==> src/rtl/game_ctrl.sv <==
// ---------------------------------------------------------------------------
// game_ctrl
//
// Game-flow controller. Conditions six raw push-buttons (two-flop
// synchroniser, counter debouncer, rising-edge press detector) and runs the
// game state machine  none -> load -> activate <-> pause -> terminate.
//
// Ports
//   clk          in   system clock (only clock)
//   clr          in   asynchronous active-low reset
//   btn_start    in   raw button, active-high, asynchronous
//   btn_pause    in   raw button, active-high, asynchronous
//   btn_up       in   raw button, active-high, asynchronous
//   btn_down     in   raw button, active-high, asynchronous
//   btn_left     in   raw button, active-high, asynchronous
//   btn_right    in   raw button, active-high, asynchronous
//   crash        in   synchronous collision flag, sampled every cycle
//   status       out  one-hot game state (load 1000, activate 0100,
//                     pause 0010, terminate 0001, none 0000), registered
//   direction    out  {up, down, left, right}, at most one bit set,
//                     registered, non-zero only while in activate
//   restart      out  one-cycle pulse on load -> activate, registered
// ---------------------------------------------------------------------------
module game_ctrl #(
  parameter int DEBOUNCE_CYCLES = 1_000_000,
  parameter int SPLASH_CYCLES   = 200_000_000
) (
  input  logic       clk,
  input  logic       clr,
  input  logic       btn_start,
  input  logic       btn_pause,
  input  logic       btn_up,
  input  logic       btn_down,
  input  logic       btn_left,
  input  logic       btn_right,
  input  logic       crash,
  output logic [3:0] status,
  output logic [3:0] direction,
  output logic       restart
);

  // Button indices inside the conditioned vectors.
  localparam int NBTN    = 6;
  localparam int B_START = 0;
  localparam int B_PAUSE = 1;
  localparam int B_UP    = 2;
  localparam int B_DOWN  = 3;
  localparam int B_LEFT  = 4;
  localparam int B_RIGHT = 5;

  // Counter widths; the debounce counter only needs to reach DEBOUNCE_CYCLES-1.
  localparam int DW = (DEBOUNCE_CYCLES > 2) ? $clog2(DEBOUNCE_CYCLES) : 1;
  localparam int SW = (SPLASH_CYCLES > 1) ? $clog2(SPLASH_CYCLES) : 1;
  localparam logic [DW-1:0] DEB_MAX    = DW'(DEBOUNCE_CYCLES - 1);
  localparam logic [SW-1:0] SPLASH_MAX = SW'(SPLASH_CYCLES - 1);

  // State encodings double as the status bus, so status is the state register.
  typedef enum logic [3:0] {
    ST_NONE  = 4'b0000,
    ST_LOAD  = 4'b1000,
    ST_ACT   = 4'b0100,
    ST_PAUSE = 4'b0010,
    ST_TERM  = 4'b0001
  } state_e;

  // ---------------------------------------------------------------------------
  // Input conditioning
  // ---------------------------------------------------------------------------
  logic [NBTN-1:0]         btn_raw_s;
  logic [NBTN-1:0]         sync1_q, sync1_d;
  logic [NBTN-1:0]         sync2_q, sync2_d;
  logic [NBTN-1:0]         deb_q,   deb_d;
  logic [NBTN-1:0]         prev_q,  prev_d;
  logic [NBTN-1:0][DW-1:0] cnt_q,   cnt_d;
  logic [NBTN-1:0]         press_s;

  assign btn_raw_s = {btn_right, btn_left, btn_down, btn_up, btn_pause, btn_start};

  // A press is the first cycle the debounced level is seen high.
  assign press_s = deb_q & ~prev_q;

  // Debounce next-state: count while the synchronised and debounced levels
  // disagree, flip the debounced level once they have disagreed long enough.
  always_comb begin
    sync1_d = btn_raw_s;
    sync2_d = sync1_q;
    prev_d  = deb_q;
    deb_d   = deb_q;
    cnt_d   = cnt_q;
    for (int i = 0; i < NBTN; i++) begin
      if (sync2_q[i] == deb_q[i]) begin
        cnt_d[i] = '0;
      end else if (cnt_q[i] == DEB_MAX) begin
        deb_d[i] = ~deb_q[i];
        cnt_d[i] = '0;
      end else begin
        cnt_d[i] = cnt_q[i] + DW'(1);
      end
    end
  end

  // Conditioning registers.
  always_ff @(posedge clk or negedge clr) begin
    if (!clr) begin
      sync1_q <= '0;
      sync2_q <= '0;
      deb_q   <= '0;
      prev_q  <= '0;
      cnt_q   <= '0;
    end else begin
      sync1_q <= sync1_d;
      sync2_q <= sync2_d;
      deb_q   <= deb_d;
      prev_q  <= prev_d;
      cnt_q   <= cnt_d;
    end
  end

  // ---------------------------------------------------------------------------
  // Game state machine
  // ---------------------------------------------------------------------------
  state_e          state_q, state_d;
  logic [SW-1:0]   splash_q, splash_d;
  logic            restart_q, restart_d;
  logic [3:0]      direction_q, direction_d;

  // Fixed priority up > down > left > right, one-hot result.
  function automatic logic [3:0] dir_prio(input logic up, input logic down,
                                          input logic left, input logic right);
    logic [3:0] r;
    if (up) begin
      r = 4'b1000;
    end else if (down) begin
      r = 4'b0100;
    end else if (left) begin
      r = 4'b0010;
    end else if (right) begin
      r = 4'b0001;
    end else begin
      r = 4'b0000;
    end
    return r;
  endfunction

  // Next-state and next-output logic. Presses not consumed by the current
  // state are simply dropped, so nothing is queued.
  always_comb begin
    state_d     = state_q;
    splash_d    = splash_q;
    restart_d   = 1'b0;
    direction_d = 4'b0000;

    case (state_q)
      ST_NONE: begin
        if (splash_q == SPLASH_MAX) begin
          state_d  = ST_LOAD;
          splash_d = '0;
        end else begin
          splash_d = splash_q + SW'(1);
        end
      end
      ST_LOAD: begin
        if (press_s[B_START]) begin
          state_d   = ST_ACT;
          restart_d = 1'b1;
        end else begin
          state_d = ST_LOAD;
        end
      end
      ST_ACT: begin
        // Crash outranks a simultaneous pause press.
        if (crash) begin
          state_d = ST_TERM;
        end else if (press_s[B_PAUSE]) begin
          state_d = ST_PAUSE;
        end else begin
          state_d = ST_ACT;
        end
      end
      ST_PAUSE: begin
        if (press_s[B_PAUSE]) begin
          state_d = ST_ACT;
        end else begin
          state_d = ST_PAUSE;
        end
      end
      ST_TERM: begin
        if (press_s[B_START]) begin
          state_d = ST_LOAD;
        end else begin
          state_d = ST_TERM;
        end
      end
      default: begin
        state_d  = ST_NONE;
        splash_d = '0;
      end
    endcase

    // Keyed on the next state so direction clears on the same edge that
    // status leaves activate.
    if (state_d == ST_ACT) begin
      direction_d = dir_prio(deb_q[B_UP], deb_q[B_DOWN], deb_q[B_LEFT], deb_q[B_RIGHT]);
    end else begin
      direction_d = 4'b0000;
    end
  end

  // State and output registers.
  always_ff @(posedge clk or negedge clr) begin
    if (!clr) begin
      state_q     <= ST_NONE;
      splash_q    <= '0;
      restart_q   <= 1'b0;
      direction_q <= 4'b0000;
    end else begin
      state_q     <= state_d;
      splash_q    <= splash_d;
      restart_q   <= restart_d;
      direction_q <= direction_d;
    end
  end

  assign status    = state_q;
  assign direction = direction_q;
  assign restart   = restart_q;

endmodule

==> config.mk <==
export PLATFORM = ihp-sg13g2
export DESIGN_NAME = game_ctrl
export DESIGN_NICKNAME = d
export VERILOG_FILES = /design/src/rtl/game_ctrl.sv
export SDC_FILE = /design/constraint.sdc
export NUM_CORES = 1
export LEC_CHECK = 0
export ABC_AREA = 1
export BUFFER_PORTS_ARGS = -buffer_cell sg13g2_buf_2
export CORE_UTILIZATION = 28
export CTS_BUF_LIST = sg13g2_buf_8
export CTS_CLUSTER_DIAMETER = 100
export DETAILED_ROUTE_END_ITERATION = 10
export PLACE_DENSITY = 0.49
export SYNTH_ARGS = -nofsm -noshare
export SYNTH_HDL_FRONTEND = slang
export SYNTH_SLANG_ARGS = --single-unit
==> constraint.sdc <==
create_clock -name clk -period 1.7 [get_ports clk]
set_input_delay 0.17 -clock clk [delete_from_list [all_inputs] [get_ports clk]]
set_output_delay 0.17 -clock clk [all_outputs]
set_load 0.005 [all_outputs]
==> metrics.txt, run 1 <==
status=finished, violations left; failing checks=max-fanout violations; most frequent cells in the layout=177 x nor2_1, 176 x inv_1, 164 x dfrbpq_1; overall power=9200 uW; Final Net Count=1,107; area growth from synthesis to layout=16.9%; pins over their fanout limit=1; routed vias/inst=5.57; register area share after synthesis=0.592; Top-Level Pins=18; pre-CTS setup slack=11.3 ps; antenna violations before repair=0; worst stage delay on the critical path=220 ps; share of layout cells above drive strength 1=0.130; Post-Syn Area per Cell=16.0 sq um; ANT cells=0; Max clock buf depth=3; final setup margin=50.7 ps; 1st-iter DRT viols=199; Slew @ Worst Pin=248 ps; Finish-stage setup viols=0; startpoint types=flip-flop; vias in the first global route=6,271; Pwr Density=537 mW/mm^2; Vias=6,191; Post-route DRC=0; crit path max fanout=6; Slew HR=0.901; Slew Viols, Final=0; worst hold slack=42.3 ps; H-tree level count=5; Routed Antenna Nets=0; Yosys reg bits=177; first-pass GRT wire length=35.7 mm; initial core utilization=0.283; fmax=0.606 GHz; Max-cap violations=0; CP required=1880 ps; insertion delay to the later sink of the worst-skew pair=300 ps; # rows=60; Chip Height=264 um; drt wl/cell=19.9 um; min-delay worst type=in2reg; VDD IR max=0.00513 V; Worst Setup End Kind=flip-flop; Total GRT Usage=0.0422; Cell variety after synth=24; hpwl dp=15.7 mm; synth top area cells=dfrbpq_1 59%, nor2_1 9.1%, nor3_1 8.4%; Well Taps=0; Mapped Nets=924; synthesized cell area=0.0146 sq mm; Synth top area share=0.592; Final Routed Wirelength=22.1 mm; CTS tree=done; Core ar.=0.0517 sq mm; final period utilization=0.970; Synth area leader=dfrbpq_1; gpl congestion=0.452; clock skew=5.71 ps; CP max-delay cell=nor3_2; leak pwr=2.22 uW; GR Overflow Total=0; Ys Warns=1; setup TNS=0 ps; Critical Path AT=1830 ps; clock transition at the registers of the reported paths=30 ps; Die W=264 um; I/O Buffers=17; Post-Syn Instances=915; final hold vios=0; RSZ-0062 raised after global routing=yes; total clock buffers created by CTS=49; Cell Chain, Critical Path=nand3_1 -> nor3_2 -> nand3_1 -> nor3_2 -> nand3_1 -> nor3_2 -> nand3_1 -> nor3_2 -> nand2_2 -> nand2_2 -> nor2b_2; dpl cell area=0.0153 sq mm; largest net degree at the start of global routing=17; clk sinks=177; First-pass DRT Iterations=4; Clock Root Buffer=buf_8; Min Clock Period, post-route=1650 ps; Die Footprint=0.0695 sq mm; critical path type=reg2reg; most common cell after layout, fill and taps aside=nor2_1; Design Area, Final=0.0171 sq mm
## layer usage
layer | up-vias | global-route usage | wire length (um)
Metal1 | 3487 | - | -
Metal5 | - | 0 | 0
Metal2 | 2679 | 0.0980 | 12300
Metal3 | 25 | 0.0730 | 9760
Metal4 | 0 | 0 | 89
## where the power goes
group	switching [uW]	internal, uW	total, uW
Clock	1220	2140	3350
Sequential	17.0	5670	5690
Combinational	105	47.9	153
Total	1340	7860	9200
## worst paths after layout
check	start	to	slack, ps	cells past startpoint
worst max-delay path	cnt_q[100]	cnt_q[119]	50	11
worst min-delay path	crash	status[0]	40	3
worst max register to register	cnt_q[100]	cnt_q[119]	50	11
worst min register to register	sync1_q[0]	sync2_q[0]	190	0
max in group asynchronous	clr	cnt_q[109]	990	3
min in group asynchronous	clr	cnt_q[18]	250	2
## cells in the mapped netlist
library cell,count
nand3_1,38
nand2_1,73
a22oi_1,1
a21o_1,1
xor2_1,6
dfrbpq_1,177
a21oi_1,11
nor2b_1,15
o21ai_1,22
nor2b_2,3
mux2_1,7
and3_1,3
nor3_1,136
inv_1,163
buf_1,9
nand4_1,18
nand2b_1,4
nor4_1,11
nor2_1,183
and2_1,8
nand2_2,4
nor4_2,2
nor3_2,18
a221oi_1,2
## final cells by class
class,count,area (sq um)
clock inverter,15,81.6
fill,3408,34600
multi-input combinational,566,5170
clock buffer,49,1160
sequential,177,8690
inverter,163,891
timing repair buffer,141,1140
## kinds of logic after synthesis
group,Yosys count,synth area share
buffers and inverters,172,0.0650
DFF,177,0.592
AOI/OAI and AO/OA,37,0.0240
and+or+nand+nor,516,0.304
muxes,7,0.00867
xor gates and xnor gates,6,0.00595
## critical path, delay by kind of cell (launching register included)
kind | cells | cell delay [ps]
and+or+nand+nor | 11 | 1340
DFF | 1 | 190
## registers in the layout, indices dropped and copies added, names as in the netlist
name / cells
cnt_q: 120
deb_q: 6
direction: 4
prev_q: 2
restart: 1
splash_q: 28
status: 4
sync1_q: 6
sync2_q: 6
## stage by stage
step,instances,utilization
floorplan,915,-
finish,1111,0.331
global placement,999,0.296
CTS,1069,0.322
global route,1111,0.331
detailed placement,999,0.296
## timing repair
action | 4_1_cts | 5_1_grt
hold endpoints to repair | 6 | 0
setup endpoints to repair | 0 | 31
hold buffers | 6 | 0
resized for setup | 0 | 45
setup buffers | 0 | 43
Note: power is estimated with default switching activity, not from simulation.
==> run 2, diff against run 1 <==
CORE_ASPECT_RATIO = 0.9   (was default)
==> run 2 against run 1 <==
Effect of this change: the flow still finishes with violations (max-fanout violations); core utilization fell by 0.27 points; via count barely moved; cell count fell by 0.63%; hold slack improved by 4.7 ps; routed wire length fell by 2.0%; setup slack got worse by 34 ps; non-clock buffer count fell by 7; die area barely moved; flip-flop and latch count did not move.
==> metrics.txt, run 2 (synthesis gave the netlist of run 1 again) <==
status=finished, violations left; failing checks=max-fanout violations; clock transition at the registers of the reported paths=30 ps; First-pass DRT Iterations=4; clock skew=4.98 ps; Top-Level Pins=18; leak pwr=2.24 uW; Final Net Count=1,100; I/O Buffers=17; startpoint types=flip-flop; Slew HR=0.880; DRT Metal2 WL=11.5 mm; ANT cells=0; top flop regs=cnt_q: 120 flops, splash_q: 28 flops; Slew Viols, Final=0; H-tree level count=5; Design Area, Final=0.0170 sq mm; FF/Latch Area=0.00869 sq mm; critical path type=reg2reg; share of layout cells above drive strength 1=0.120; min-delay worst type=in2reg; area taken by multi-input logic gates=0.00511 sq mm; Pwr Density=540 mW/mm^2; CP required=1890 ps; Routed Antenna Nets=0; FILL cells=3,391; Max clock buf depth=3; fmax=0.594 GHz; final core occ=0.328; 1st-iter DRT viols=193; max reg flops=120; VDD IR max=0.00673 V; fin cells=1,104; total clock buffers created by CTS=49; initial core utilization=0.283; Finish-stage setup viols=0; gpl congestion=0.452; DR WL Metal3=10.1 mm; Clock Root Buffer=buf_8; Die W=276 um; largest reg by FF count=cnt_q; GR Util Metal2=0.0967; Slew @ Worst Pin=301 ps; Critical Path AT=1870 ps; Die Footprint=0.0696 sq mm; hpwl dp=15.5 mm; Pint=7860 uW; Core ar.=0.0518 sq mm; crit path max fanout=3; GR Overflow Total=0; Total GRT Usage=0.0423; antenna violations before repair=0; drt wl/cell=19.6 um; Final Routed Wirelength=21.7 mm; RSZ-0062 raised after global routing=yes; final hold vios=0; vias in the first global route=6,448; pins over their fanout limit=1; Metal3 usage=0.0747; Chip Height=252 um; DR WL Metal4=103 um; Vias=6,186; largest net degree at the start of global routing=17; Min Clock Period, post-route=1680 ps; insertion delay to the later sink of the worst-skew pair=300 ps; most frequent cells in the layout=178 x inv_1, 177 x nor2_1, 166 x dfrbpq_1; Clk pwr share=0.365; GR peak layer=Metal2; Switching Share=0.146; combinational share of power=0.016; area growth from synthesis to layout=16.2%; Post-Place Cells=998; Metal4 Usage GRT=0; sequential power share=0.618; most common cell after layout, fill and taps aside=inv_1; clk sinks=177; routed vias/inst=5.60; # rows=57; Well Taps=0; Post-route DRC=0; first-pass GRT wire length=35.9 mm; CTS tree=done; dpl cell area=0.0153 sq mm; final period utilization=0.990; setup TNS=0 ps; Worst Setup End Kind=flip-flop; Max-cap violations=0; Sw Pwr=1340 uW
[run 2: cell count changes in the layout (fill, tap and decap cells not counted), moves of 2 or more]
cell / before / now
buf_1: 110 / 103
dfrbpq_2: 13 / 11
nor3_2: 28 / 22
inv_2: 2 / 0
dfrbpq_1: 164 / 166
inv_1: 176 / 178
nor2b_1: 14 / 12
nor3_1: 126 / 132
nor2b_2: 4 / 6
[run 2: repair_timing]
item | CTS | global route
hold endpoints to repair | 6 | 0
setup buffers | 0 | 36
resized for setup | 0 | 33
setup endpoints to repair | 0 | 30
hold buffers | 6 | 0
[run 2: area by class of cell]
cell class / count / area share
clock inverters: 15 / 0.00480
clock buffers: 49 / 0.0679
inverters: 163 / 0.0521
repair buffers: 134 / 0.0642
flip-flops and latches: 177 / 0.511
multi-input cells: 566 / 0.300
[run 2: power by group through the flow]
stage | clock network [uW] | logic (uW) | registers, uW
floorplan | 0 | 46.8 | 5730
global placement | 0 | 144 | 5730
detailed placement | 0 | 142 | 5730
CTS | 3430 | 152 | 5680
global route | 3630 | 174 | 5690
finish | 3360 | 151 | 5690
[run 2: routing by layer]
layer | share of wire | vias to the layer above
Metal5 | 0 | -
Metal1 | - | 3464
Metal2 | 0.53 | 2700
Metal4 | 0.0047 | 0
Metal3 | 0.47 | 22
[run 2: worst paths after layout]
path,from,endpoint,slack [ps],cells past startpoint
hold / removal,crash,status[0],50,3
hold reg to reg,sync1_q[2],sync2_q[2],190,0
setup / recovery,cnt_q[20],cnt_q[39],20,11
max in group asynchronous,clr,cnt_q[56],1070,4
setup reg to reg,cnt_q[20],cnt_q[39],20,11
min in group asynchronous,clr,cnt_q[36],190,2
[run 2: through the flow]
step	hold WS [ps]	setup slack [ps]	power (uW)
global placement	186	64.5	5870
floorplan	184	96.7	5780
detailed placement	186	33.6	5870
finish	47.0	16.5	9200
CTS	28.6	23.4	9270
global route	31.5	-86.2	9490
[run 2: critical path, stage by stage (launching register included)]
cell and delay (ps):
dfrbpq_2 190, nand2_2 60, nor3_2 90, nand4_1 170, nor3_2 170, nand3_1 180, nor3_2 130, nand3_1 160
nor3_1 200, nand3_1 110, nand2_1 70, nor2b_1 40
